==> config.mk <==
export PLATFORM = asap7
export DESIGN_NAME = cdb_wakeup_rs
export DESIGN_NICKNAME = d
export VERILOG_FILES = /design/src/rtl/cdb_wakeup_rs.sv
export SDC_FILE = /design/constraint.sdc
export NUM_CORES = 1
export LEC_CHECK = 0
export ABC_AREA = 1
export BUFFER_PORTS_ARGS = -buffer_cell BUFx4_ASAP7_75t_R
export CORE_UTILIZATION = 50
export CORNER = TC
export CTS_CLUSTER_DIAMETER = 5
export DETAILED_ROUTE_END_ITERATION = 8
export GPL_ROUTABILITY_DRIVEN = 0
export GPL_TIMING_DRIVEN = 0
export MAX_ROUTING_LAYER = M5
export PLACE_DENSITY = 0.78
export RECOVER_POWER = 50
export SYNTH_ARGS = -nofsm -noshare
export SYNTH_HDL_FRONTEND = slang
export SYNTH_SLANG_ARGS = --single-unit
==> constraint.sdc <==
# times in ps, capacitances in fF
create_clock -name clk -period 750 [get_ports clk]
set_input_delay 150 -clock clk [delete_from_list [all_inputs] [get_ports clk]]
set_output_delay 150 -clock clk [all_outputs]
set_load 3 [all_outputs]
==> src/rtl/cdb_wakeup_rs.sv <==
// Reservation station that snoops a multi-lane CDB tag broadcast to wake source
// operands and issues the oldest fully ready entry through a registered issue port.
module cdb_wakeup_rs #(
    parameter int RS_SIZE         = 4,
    parameter int SUPERSCALAR_WAY = 2,
    parameter int PHY_REG_NUM     = 8,
    localparam int TAG_W = $clog2(PHY_REG_NUM),
    localparam int CNT_W = $clog2(RS_SIZE + 1),
    localparam int IDX_W = (RS_SIZE > 1) ? $clog2(RS_SIZE) : 1
) (
    input  logic                               clk,
    input  logic                               reset_n,
    input  logic                               dispatch_en_i,
    input  logic [TAG_W-1:0]                   dispatch_dest_i,
    input  logic [TAG_W-1:0]                   dispatch_src1_i,
    input  logic                               dispatch_src1_rdy_i,
    input  logic [TAG_W-1:0]                   dispatch_src2_i,
    input  logic                               dispatch_src2_rdy_i,
    input  logic [SUPERSCALAR_WAY-1:0]         CDB_en_i,
    input  logic [SUPERSCALAR_WAY*TAG_W-1:0]   CDB_i,
    input  logic                               issue_stall_i,
    output logic                               issue_valid_o,
    output logic [TAG_W-1:0]                   issue_dest_o,
    output logic [TAG_W-1:0]                   issue_src1_o,
    output logic [TAG_W-1:0]                   issue_src2_o,
    output logic                               rs_full_o,
    output logic [CNT_W-1:0]                   rs_free_cnt_o
);

    logic [RS_SIZE-1:0]         valid_r;
    logic [RS_SIZE-1:0]         rdy1_r;
    logic [RS_SIZE-1:0]         rdy2_r;
    logic [TAG_W-1:0]           dest_r [RS_SIZE];
    logic [TAG_W-1:0]           src1_r [RS_SIZE];
    logic [TAG_W-1:0]           src2_r [RS_SIZE];
    // Bit (i*RS_SIZE + j) set means entry i is older than entry j.
    logic [RS_SIZE*RS_SIZE-1:0] older_r;

    logic                       issue_valid_r;
    logic [TAG_W-1:0]           issue_dest_r;
    logic [TAG_W-1:0]           issue_src1_r;
    logic [TAG_W-1:0]           issue_src2_r;
    logic                       rs_full_r;
    logic [CNT_W-1:0]           free_cnt_r;

    logic [RS_SIZE-1:0]         ready_s;
    logic                       sel_found_s;
    logic [IDX_W-1:0]           sel_idx_s;
    logic                       free_found_s;
    logic [IDX_W-1:0]           free_idx_s;
    logic                       load_en_s;
    logic                       issue_take_s;
    logic                       disp_acc_s;
    logic [RS_SIZE-1:0]         valid_next_s;
    logic                       byp1_s;
    logic                       byp2_s;

    function automatic logic cdb_hit(
        input logic [TAG_W-1:0]                 tag,
        input logic [SUPERSCALAR_WAY-1:0]       en,
        input logic [SUPERSCALAR_WAY*TAG_W-1:0] bus
    );
        logic hit;
        hit = 1'b0;
        for (int k = 0; k < SUPERSCALAR_WAY; k++) begin
            hit = hit | (en[k] & (bus[k*TAG_W +: TAG_W] == tag));
        end
        return hit;
    endfunction

    function automatic logic is_blocked(
        input int                         idx,
        input logic [RS_SIZE-1:0]         rdy,
        input logic [RS_SIZE*RS_SIZE-1:0] older
    );
        logic blk;
        blk = 1'b0;
        for (int j = 0; j < RS_SIZE; j++) begin
            blk = blk | (rdy[j] & older[j*RS_SIZE + idx]);
        end
        return blk;
    endfunction

    function automatic logic [CNT_W-1:0] pop_count(input logic [RS_SIZE-1:0] vec);
        logic [CNT_W-1:0] cnt;
        cnt = {CNT_W{1'b0}};
        for (int i = 0; i < RS_SIZE; i++) begin
            cnt = cnt + CNT_W'(vec[i]);
        end
        return cnt;
    endfunction

    assign ready_s      = valid_r & rdy1_r & rdy2_r;
    assign load_en_s    = ~issue_valid_r | ~issue_stall_i;
    assign issue_take_s = load_en_s & sel_found_s;
    assign disp_acc_s   = dispatch_en_i & ~rs_full_r & free_found_s;
    assign byp1_s       = dispatch_src1_rdy_i | cdb_hit(dispatch_src1_i, CDB_en_i, CDB_i);
    assign byp2_s       = dispatch_src2_rdy_i | cdb_hit(dispatch_src2_i, CDB_en_i, CDB_i);

    // Oldest-ready select: a ready entry with no older ready entry wins.
    always_comb begin
        sel_found_s = 1'b0;
        sel_idx_s   = {IDX_W{1'b0}};
        for (int i = 0; i < RS_SIZE; i++) begin
            if (ready_s[i] && !is_blocked(i, ready_s, older_r)) begin
                sel_found_s = 1'b1;
                sel_idx_s   = IDX_W'(i);
            end else begin
                sel_found_s = sel_found_s;
            end
        end
    end

    // Lowest-index free slot for dispatch.
    always_comb begin
        free_found_s = 1'b0;
        free_idx_s   = {IDX_W{1'b0}};
        for (int i = RS_SIZE - 1; i >= 0; i--) begin
            if (!valid_r[i]) begin
                free_found_s = 1'b1;
                free_idx_s   = IDX_W'(i);
            end else begin
                free_found_s = free_found_s;
            end
        end
    end

    // Occupancy after this edge: issued slot leaves, dispatched slot arrives.
    always_comb begin
        valid_next_s = valid_r;
        if (issue_take_s) begin
            valid_next_s[sel_idx_s] = 1'b0;
        end else begin
            valid_next_s = valid_next_s;
        end
        if (disp_acc_s) begin
            valid_next_s[free_idx_s] = 1'b1;
        end else begin
            valid_next_s = valid_next_s;
        end
    end

    // Entry storage: wakeup on every entry, dispatch write with bypass, age update.
    always_ff @(posedge clk or negedge reset_n) begin
        if (!reset_n) begin
            valid_r <= {RS_SIZE{1'b0}};
            rdy1_r  <= {RS_SIZE{1'b0}};
            rdy2_r  <= {RS_SIZE{1'b0}};
            older_r <= {(RS_SIZE*RS_SIZE){1'b0}};
            for (int i = 0; i < RS_SIZE; i++) begin
                dest_r[i] <= {TAG_W{1'b0}};
                src1_r[i] <= {TAG_W{1'b0}};
                src2_r[i] <= {TAG_W{1'b0}};
            end
        end else begin
            valid_r <= valid_next_s;
            for (int i = 0; i < RS_SIZE; i++) begin
                rdy1_r[i] <= rdy1_r[i] | cdb_hit(src1_r[i], CDB_en_i, CDB_i);
                rdy2_r[i] <= rdy2_r[i] | cdb_hit(src2_r[i], CDB_en_i, CDB_i);
            end
            if (disp_acc_s) begin
                dest_r[free_idx_s] <= dispatch_dest_i;
                src1_r[free_idx_s] <= dispatch_src1_i;
                src2_r[free_idx_s] <= dispatch_src2_i;
                rdy1_r[free_idx_s] <= byp1_s;
                rdy2_r[free_idx_s] <= byp2_s;
                // New entry is younger than everyone else.
                for (int j = 0; j < RS_SIZE; j++) begin
                    older_r[int'(free_idx_s)*RS_SIZE + j] <= 1'b0;
                    older_r[j*RS_SIZE + int'(free_idx_s)] <= (j != int'(free_idx_s));
                end
            end else begin
                older_r <= older_r;
            end
        end
    end

    // Issue register: loads the selection unless a valid issue is stalled.
    always_ff @(posedge clk or negedge reset_n) begin
        if (!reset_n) begin
            issue_valid_r <= 1'b0;
            issue_dest_r  <= {TAG_W{1'b0}};
            issue_src1_r  <= {TAG_W{1'b0}};
            issue_src2_r  <= {TAG_W{1'b0}};
        end else if (load_en_s) begin
            if (sel_found_s) begin
                issue_valid_r <= 1'b1;
                issue_dest_r  <= dest_r[sel_idx_s];
                issue_src1_r  <= src1_r[sel_idx_s];
                issue_src2_r  <= src2_r[sel_idx_s];
            end else begin
                issue_valid_r <= 1'b0;
            end
        end else begin
            issue_valid_r <= issue_valid_r;
        end
    end

    // Registered occupancy status derived from next-state occupancy.
    always_ff @(posedge clk or negedge reset_n) begin
        if (!reset_n) begin
            free_cnt_r <= CNT_W'(RS_SIZE);
            rs_full_r  <= 1'b0;
        end else begin
            free_cnt_r <= CNT_W'(RS_SIZE) - pop_count(valid_next_s);
            rs_full_r  <= (pop_count(valid_next_s) == CNT_W'(RS_SIZE));
        end
    end

    assign issue_valid_o = issue_valid_r;
    assign issue_dest_o  = issue_dest_r;
    assign issue_src1_o  = issue_src1_r;
    assign issue_src2_o  = issue_src2_r;
    assign rs_full_o     = rs_full_r;
    assign rs_free_cnt_o = free_cnt_r;

endmodule

==> results of run 1 <==
[kinds of logic (layout without fill, tap and decap cells)]
group                    Yosys count  in the layout  synth area share
buffers and inverters             84            133            0.0645
AND/OR/NAND/NOR                  164            164             0.217
flip-flops                        78             78             0.406
XOR/XNOR                          56             56             0.123
adder cells (fa/ha/maj)            1              1           0.00280
other                              1             78          0.000601
AO/OA/AOI/OAI                    127            127             0.186
[worst paths after layout]
check,from,slack [ps],endpoint,cells past startpoint
worst max-delay path,valid_r[1],252,rs_free_cnt_o[1],13
worst min-delay path,older_r[13],57,older_r[13],1
worst max register to register,valid_r[1],252,rs_free_cnt_o[1],13
worst min register to register,older_r[13],57,older_r[13],1
max in group asynchronous,reset_n,464,rs_free_cnt_o[2],1
min in group asynchronous,reset_n,157,src2_r[6],1
[cells in the final DEF, fill, tap and decap left out, types with 27 or more instances in the layout]
| cell type | synthesis | final |
|---|---|---|
| TIEHIx1 | 1 | 78 |
| XNOR2x2 | 31 | 31 |
| NOR2x1 | 71 | 71 |
| AO21x1 | 48 | 48 |
| AOI21x1 | 43 | 43 |
| BUFx4 | 0 | 42 |
| NAND2x1 | 27 | 27 |
| INVx1 | 61 | 61 |
| DFFASRHQNx1 | 78 | 78 |
[flip-flops by register name, summed over array words and instances (netlist names), 4 cells and up]
register	cells
src1_r	12
valid_r	4
rdy1_r	4
src2_r	12
dest_r	12
older_r	16
rdy2_r	4
[power by group]
group | switching, W | internal (W)
logic | 0.000111 | 0.0000977
registers | 0.0000287 | 0.000157
clock network | 0.0000428 | 0.0000416
[final cells by class]
type | count | area (µm²) | area share
tie | 78 | 3.41 | 0.0406
buffer | 21 | 1.82 | 0.0217
multi-input combinational | 348 | 38.5 | 0.458
tap | 88 | 2.57 | 0.0306
clock inverter | 2 | 0.160 | 0.00191
timing repair buffer | 34 | 3.44 | 0.0410
inverter | 63 | 2.87 | 0.0342
clock buffer | 13 | 1.65 | 0.0196
sequential | 78 | 29.6 | 0.352
[critical path, delay by kind of cell, from the launching register on]
family | cells | cell delay, ps
AOI/OAI and AO/OA | 2 | 42
xor gates and xnor gates | 1 | 28
adders and majority gates | 1 | 72
buffers and inverters | 2 | 52
DFF | 1 | 88
and+or+nand+nor | 7 | 191
[stage by stage]
stage | setup slack (ps) | power, W | hold slack [ps] | area [µm²]
global route | 240 | 0.000494 | 57.5 | 84.0
global placement | 263 | 0.000393 | 57.3 | 82.2
detailed placement | 260 | 0.000396 | 57.7 | 82.2
floorplan | 317 | 0.000353 | 55.1 | 76.2
CTS | 258 | 0.000478 | 57.0 | 84.0
finish | 252 | 0.000478 | 56.6 | 84.0
[metal layers]
metal  vias to the layer above  wire length (µm)  track usage
M7                           -                 0            -
M6                           0                 0            -
M5                           0                28       0.0243
M4                          33               167       0.0235
M3                         363               810        0.210
M2                        2805               557        0.236
M1                        1817                 -            -
==> results.py, run 1 <==
metrics = {
    "outcome": {
        "run_status": "finished with violations",
        "failed_checks": "max-slew violations",
    },
    "place": {
        "io_buffer_count": 34,
        "hpwlAfterDp_um": 1140,
        "place_inst": 710,
    },
    "critical_path": {
        "crit_path_max_fanout": 10,
        "critPathCaptureType": "register",
        "critical_path.startpoint_type": "register",
        "crit_path_max_incr_delay_ps": 88,
        "arrival_ps": 546,
        "cp_data_required_time_ps": 799,
        "crit_path_frequent_cell": "NAND2x1",
        "chain_of_cells_forming_the_critical_path": "NOR3x2, NAND2x1, NAND2x1, INVx1, NAND2x1, NAND2x2, OAI21x1, BUFx5, OAI21x1, NAND2x1, FAx1, NAND3x1, XOR2x2",
        "path_class": "register to register",
        "slowest_stage": "DFFASRHQNx1",
    },
    "global_route": {
        "grt_util_overall": 0.132,
        "grt_pass1_wl_um": 2450,
        "globalRouteOverflowTotal": 0,
        "first_global_vias": 4639,
        "grt_max_degree": 79,
    },
    "finish": {
        "finalNetCount": 657,
        "final_core_util": 0.590,
        "fillers": 740,
        "area_delta_synth_final_pct": 15.4,
        "share_of_post_route_cells_with_drive_strength_above_1": 0.237,
        "stdcell_count": 725,
        "antenna_cells": 0,
    },
    "detailed_routing": {
        "wire_length_per_cell_um": 2.16,
        "route.final.wire_length_um": 1560,
        "firstDrtPassIters": 4,
        "vias_per_cell": 6.92,
        "drt_iter0_drc": 106,
        "detail_route.drc_violations": 0,
        "antenna_violating_nets_post_route": 0,
        "route.vias.total": 5018,
    },
    "synth": {
        "synth_top_flop_cell": "DFFASRHQNx1",
        "synthDominantAreaCellType": "DFFASRHQNx1",
        "synth_seq_cells": 78,
        "synth_largest_type_area_fraction": 0.406,
        "yosysMostFrequentCell": "DFFASRHQNx1",
        "synth_warnings": 1,
        "async_reset_ff_frac": 1.00,
        "avg_cell_area_syn_um2": 0.142,
        "synth_sequential_area_ratio": 0.406,
        "mappedNetlistArea_um2": 72.8,
        "top_post_synthesis_cells_by_area": "DFFASRHQNx1 (41%), NOR2x1 (8.5%), AOI21x1 (6.9%), XNOR2x2 (6.8%), AO21x1 (5.8%)",
        "number_of_distinct_standard_cells_referenced_by_the_synthesized_netlist": 33,
        "syn_inst": 511,
        "ys_top_cells_by_count": "DFFASRHQNx1 (78), NOR2x1 (71), INVx1 (61), AO21x1 (48), AOI21x1 (43)",
    },
    "sta": {
        "relSlewSlack": -0.111,
        "finClkSkew_ps": 4.20,
        "period_share": 0.663,
        "fmax_mhz": 2010,
        "finalHoldViolations": 0,
        "setup_viol": 0,
        "grt_setup_unrepaired": "no",
        "tightestPinTransition_ps": 356,
        "final-max-slew-violation-count": 79,
        "timing.final.crit_period_ps": 498,
        "setup_total_negative_slack_ps": 0,
    },
    "floorplanning": {
        "fp-row-count": 44,
        "height_of_the_die_um": 14.1,
        "fp.dieW_um": 14.1,
        "start_util": 0.511,
        "floorplan.core_area_um2": 142,
        "die_area_um2": 198,
        "num_io_pins": 37,
    },
    "cts": {
        "ctsHtreeMaxLevel": 3,
        "cts_hold_repair.buffers": 0,
        "clock_sink_count": 78,
        "post_cts.resized_instances": 0,
        "cts_buffers": 9,
        "clock_latency_late_sink_ps": 67,
        "clock_tree.buffer_depth": 2,
        "cts_setup_buffers": 0,
        "worst_path_clk_slew_ps": 23,
        "cts_root_buffer": "BUFx4",
        "tritoncts": "done",
    },
    "job": {
        "drv.max_cap_violation_count": 0,
    },
    "power": {
        "power.density_cell_area_mw_per_mm2": 5700,
        "power.leakage_nw": 62.5,
        "peakVddDrop_v": 0.00144,
    },
    "worst_hold_path": {
        "min_path_type": "register to register",
    },
}
Power figures use the tool's default switching activity.
==> run 2, diff against run 1 <==
- PLACE_DENSITY: 0.78 -> 0.8
- clock period: 750 -> 425 ps (I/O delays scaled with it)
==> run 2 against run 1 <==
The flow still finishes with violations (max-slew violations). Critical path depth is 1 lower. Sequential share of layout area is 0.97 points lower. Utilization rose by 1.7 points. Clock skew up 0.44 ps. Final cell count increased by 3.6%. Combinational power is 85% higher. Register-to-register slack got worse by 250 ps. Clock power up 58%. Die area unchanged. Sequential power increased by 76%. Via count increased by 1.6%. Global-route usage is 0.063 points lower. Critical endpoint unchanged. Largest cell class unchanged.
==> results.py, run 2 (same netlist as run 1, synthesis figures left out) <==
metrics = {
    "outcome": {
        "run_status": "finished with violations",
        "failed_checks": "max-slew violations",
    },
    "sta": {
        "timing.final.crit_period_ps": 419,
        "relSlewSlack": -0.105,
        "setup_viol": 0,
        "finClkSkew_ps": 4.63,
        "fmax_mhz": 2390,
        "period_share": 0.986,
        "grt_setup_unrepaired": "yes",
        "final-max-slew-violation-count": 79,
        "final_critical_path_setup_slack_ps": 5.92,
        "tightestPinTransition_ps": 354,
        "holdWs_ps": 45.8,
        "finalHoldViolations": 0,
    },
    "cts": {
        "clock_tree.buffer_depth": 2,
        "worst_path_clk_slew_ps": 27,
        "clock_latency_late_sink_ps": 66,
        "ctsHtreeMaxLevel": 3,
        "cts_buffers": 9,
        "cts_root_buffer": "BUFx4",
        "clock_sink_count": 78,
        "tritoncts": "done",
        "cts_hold_repair.buffers": 0,
    },
    "detailed_routing": {
        "route.vias.total": 5096,
        "firstDrtPassIters": 4,
        "drt_iter0_drc": 148,
        "vias_per_cell": 6.79,
        "route.final.wire_length_um": 1570,
        "detail_route.drc_violations": 0,
        "wire_length_per_cell_um": 2.09,
        "antenna_violating_nets_post_route": 0,
    },
    "finish": {
        "fillers": 683,
        "layout.cells.most_common_list": "DFFASRHQNx1 (78), TIEHIx1 (78), NOR2x1 (70)",
        "registers.top_by_ff_count": "older_r",
        "finalNetCount": 682,
        "area_delta_synth_final_pct": 18.6,
        "flip_flop_count_of_the_largest_register_after_layout": 16,
        "share_of_post_route_cells_with_drive_strength_above_1": 0.276,
        "antenna_cells": 0,
        "multiInputGateArea_um2": 38.8,
        "layout.area.seq_um2": 29.6,
    },
    "place": {
        "hpwlAfterDp_um": 1140,
        "io_buffer_count": 34,
        "dp_slack_ps": -61.7,
    },
    "floorplanning": {
        "start_util": 0.511,
        "fp.dieW_um": 14.1,
        "num_io_pins": 37,
        "die_area_um2": 198,
        "height_of_the_die_um": 14.1,
        "fp-row-count": 44,
        "floorplan.core_area_um2": 142,
    },
    "critical_path": {
        "critPathCaptureType": "register",
        "critical_path.startpoint_type": "register",
        "arrival_ps": 468,
        "crit_path_max_fanout": 8,
        "path_class": "register to register",
        "r2r_cells": 12,
        "cp_data_required_time_ps": 474,
    },
    "global_route": {
        "grt_pass1_wl_um": 2460,
        "grt_max_degree": 79,
        "grt_util_overall": 0.131,
        "first_global_vias": 4696,
        "globalRouteOverflowTotal": 0,
    },
    "power": {
        "peakVddDrop_v": 0.00203,
        "power.leakage_nw": 67.5,
        "power.density_cell_area_mw_per_mm2": 9760,
    },
    "job": {
        "drv.max_cap_violation_count": 0,
    },
    "worst_hold_path": {
        "min_path_type": "input pin to register",
        "hold_path_depth": 2,
    },
}
-- run 2: changes by cell type in the layout (fill, tap and decap cells not counted), sizes merged --
cell | previous run | this run
BUF | 68 | 90
INV | 65 | 69
-- run 2: cell type report --
cell class / instances / share of cell area
Multi-Input combinational cell: 348 / 0.449
Timing Repair Buffer: 59 / 0.0659
Tie cell: 78 / 0.0395
Clock inverter: 6 / 0.00659
Tap cell: 88 / 0.0297
Sequential cell: 78 / 0.342
Inverter: 63 / 0.0338
Buffer: 21 / 0.0214
Clock buffer: 10 / 0.0115
-- run 2: through the flow --
| step | util | std cells | area [µm²] | TNS (ps) | power (W) |
|---|---|---|---|---|---|
| after floorplan | - | 588 | 76.2 | -2.23 | 0.000623 |
| after global placement | 0.577 | 710 | 82.2 | -167 | 0.000692 |
| after detailed placement | 0.577 | 710 | 82.2 | -198 | 0.000699 |
| final | 0.606 | 751 | 86.3 | 0 | 0.000843 |
| after global routing | 0.606 | 751 | 86.3 | -6.61 | 0.000872 |
| after CTS | 0.596 | 739 | 84.9 | 0 | 0.000833 |
-- run 2: power breakdown --
group / total [W] / switching (W) / internal [W] / leakage [nW]
clock network: 0.000133 / 0.0000849 / 0.0000483 / 1.83
logic: 0.000385 / 0.000201 / 0.000184 / 51.2
registers: 0.000325 / 0.0000484 / 0.000276 / 14.4
-- run 2: worst max-delay path, cell delays in order, from the launching register on --
cell,delay [ps]
DFFASRHQNx1,81
BUFx3,32
INVx1,12
AND3x1,35
NOR2x1,18
AOI21x1,24
AND2x4,34
INVx2,20
NAND2x2,19
FAx1,48
BUFx3,28
NAND3x2,13
XOR2x2,36
-- run 2: final timing paths --
kind | startpoint | end | slack [ps]
worst max-delay path | valid_r[1] | rs_free_cnt_o[1] | 6
worst min-delay path | dispatch_dest_i[0] | dest_r[9] | 46
worst max register to register | valid_r[1] | rs_free_cnt_o[1] | 6
worst min register to register | older_r[13] | older_r[13] | 56
max in group asynchronous | reset_n | rs_free_cnt_o[2] | 209
min in group asynchronous | reset_n | older_r[9] | 94
-- run 2: repair_timing --
item | 4_1_cts | 5_1_grt
pin swaps | 9 | 14
endpoints found under the setup margin | 4 | 4
setup buffers | 13 | 12
resized for setup | 2 | 5
-- run 2: metal layers --
metal,vias to the layer above,routed length (µm),track usage,share of wire
M1,1867,-,-,-
M2,2834,539,0.234,0.34
M3,352,800,0.210,0.51
M4,43,198,0.0263,0.13
M5,0,33,0.0211,0.021
M6,0,0,-,0
M7,-,0,-,0
==> run 3, diff against run 2 <==
- BUFFER_PORTS_ARGS: -buffer_cell BUFx4_ASAP7_75t_R -> default
- DONT_BUFFER_PORTS: default -> 1
- PLACE_DENSITY: 0.8 -> 0.78
==> run 3 against run 2 <==
The run still ends with max-slew violations unresolved. Largest cell class unchanged. First-iteration DRC count down 29%. Highest routed layer unchanged. Critical path type unchanged. Die area unchanged. Count of clock-buffer cells in the layout stayed put.
==> results.py, run 3 (same netlist as run 1, synthesis figures left out) <==
metrics = {
    "outcome": {
        "run_status": "finished with violations",
        "failed_checks": "max-slew violations",
    },
    "floorplanning": {
        "num_io_pins": 37,
        "fp-row-count": 44,
        "floorplan.core_area_um2": 142,
        "start_util": 0.511,
        "die_area_um2": 198,
        "fp.dieW_um": 14.1,
        "height_of_the_die_um": 14.1,
    },
    "sta": {
        "tightestPinTransition_ps": 423,
        "finClkSkew_ps": 4.95,
        "final-max-slew-violation-count": 78,
        "holdWs_ps": 5.86,
        "timing.final.crit_period_ps": 420,
        "setup_viol": 0,
        "period_share": 0.989,
        "fmax_mhz": 2380,
        "relSlewSlack": -0.323,
        "finalHoldViolations": 0,
    },
    "detailed_routing": {
        "vias_per_cell": 6.96,
        "route.vias.total": 4972,
        "wl_m3_um": 796,
        "route.final.wire_length_um": 1590,
        "wire_length_per_cell_um": 2.23,
        "detail_route.wirelength.m2_um": 539,
        "firstDrtPassIters": 4,
        "drt_iter0_drc": 105,
        "antenna_violating_nets_post_route": 0,
        "dr_wl_m4_um": 212,
        "top_layer_used": "M5",
        "detail_route.drc_violations": 0,
    },
    "critical_path": {
        "arrival_ps": 469,
        "critPathCaptureType": "register",
        "crit_path_max_fanout": 4,
        "cp_data_required_time_ps": 474,
        "path_class": "register to register",
        "critical_path.startpoint_type": "register",
    },
    "finish": {
        "layout.cells.most_common_list": "DFFASRHQNx1 (78), TIEHIx1 (78), NOR2x1 (70)",
        "flip_flop_count_of_the_largest_register_after_layout": 16,
        "registers.top_by_ff_count": "older_r",
        "antenna_cells": 0,
        "area_delta_synth_final_pct": 13.3,
        "finalNetCount": 645,
        "final_design_area_no_fill_um2": 82.5,
        "final_core_util": 0.579,
        "share_of_post_route_cells_with_drive_strength_above_1": 0.232,
    },
    "cts": {
        "tritoncts": "done",
        "ctsHtreeMaxLevel": 3,
        "clock_latency_late_sink_ps": 66,
        "clock_tree.buffer_depth": 2,
        "clock_sink_count": 78,
        "cts_buffers": 9,
        "cts_root_buffer": "BUFx4",
        "worst_path_clk_slew_ps": 27,
    },
    "job": {
        "drv.max_cap_violation_count": 0,
    },
    "worst_hold_path": {
        "min_path_type": "input pin to asynchronous set/reset pin",
    },
    "power": {
        "p_int_w": 0.000484,
        "clkPwrFrac": 0.170,
        "power.leakage_nw": 62.1,
        "power.share.sequential": 0.401,
        "power.density_cell_area_mw_per_mm2": 9820,
        "total_power_w": 0.000810,
        "power.combinational.fraction": 0.430,
        "peakVddDrop_v": 0.00218,
        "p_switching_w": 0.000326,
        "power.switching_fraction": 0.403,
    },
    "global_route": {
        "grt_max_degree": 78,
        "grt_pass1_wl_um": 2430,
        "grt_util_overall": 0.131,
        "globalRouteOverflowTotal": 0,
        "first_global_vias": 4555,
    },
    "place": {
        "io_buffer_count": 0,
        "hpwlAfterDp_um": 1140,
        "post_dp_cell_area_um2": 78.7,
    },
}
run 3: metrics by stage:
step	setup TNS, ps	cells	setup slack (ps)
6_report	0	714	4.67
5_1_grt	-5.67	714	-5.67
4_1_cts	0	706	3.06
3_5_place_dp	-160	676	-51.1
3_3_place_gp	-135	676	-44.8
2_1_floorplan	-2.23	588	-2.23
run 3: worst max-delay path, cell delays in order, from the launching register on:
cell and delay, ps:
DFFASRHQNx1 74, NOR3x1 31, NAND2x1 17, NAND2x1 21, INVx1 13, NAND2x1 24, NAND2x2 15, OAI21x1 20
BUFx6f 22, OAI21x1 10, NAND2x1 22, FAx1 52, BUFx3 27, NAND3x1 16, XOR2x2 37
run 3: path summary, 6_finish.rpt:
kind,from,slack (ps),to,cells after the start
setup / recovery,valid_r[3],5,rs_free_cnt_o[1],14
min in group clk,dispatch_dest_i[0],18,dest_r[9],1
max in group asynchronous,reset_n,251,older_r[7],1
hold reg to reg,older_r[13],59,older_r[13],1
setup reg to reg,valid_r[3],5,rs_free_cnt_o[1],14
hold / removal,reset_n,6,rs_free_cnt_o[2],1
run 3: power groups by stage:
stage | Clock (W) | Sequential, W | Combinational [W]
floorplan | 0 | 0.000327 | 0.000296
global placement | 0 | 0.000332 | 0.000321
detailed placement | 0 | 0.000333 | 0.000327
CTS | 0.000137 | 0.000324 | 0.000342
global route | 0.000144 | 0.000328 | 0.000364
finish | 0.000137 | 0.000325 | 0.000348
run 3: cell type report:
class | count | area [µm²]
fillers | 727 | 59.9
multi-input cells | 348 | 38.7
clock buffers | 10 | 1.09
repair buffers | 22 | 1.88
well taps | 88 | 2.57
inverters | 63 | 2.92
clock inverters | 6 | 0.554
tie cells | 78 | 3.41
plain buffers | 21 | 1.85
flip-flops and latches | 78 | 29.6
run 3: per-layer routing:
| layer | vias up | track usage |
|---|---|---|
| M7 | - | - |
| M6 | 0 | - |
| M5 | 0 | 0.0234 |
| M4 | 38 | 0.0328 |
| M3 | 362 | 0.205 |
| M2 | 2778 | 0.229 |
| M1 | 1794 | - |
run 3: what timing repair did:
| action | 4_1_cts | 5_1_grt |
|---|---|---|
| endpoints found under the hold margin | 77 | 0 |
| setup buffers | 12 | 8 |
| hold buffers | 2 | 0 |
| setup endpoints to repair | 4 | 2 |
| pin swaps | 5 | 7 |
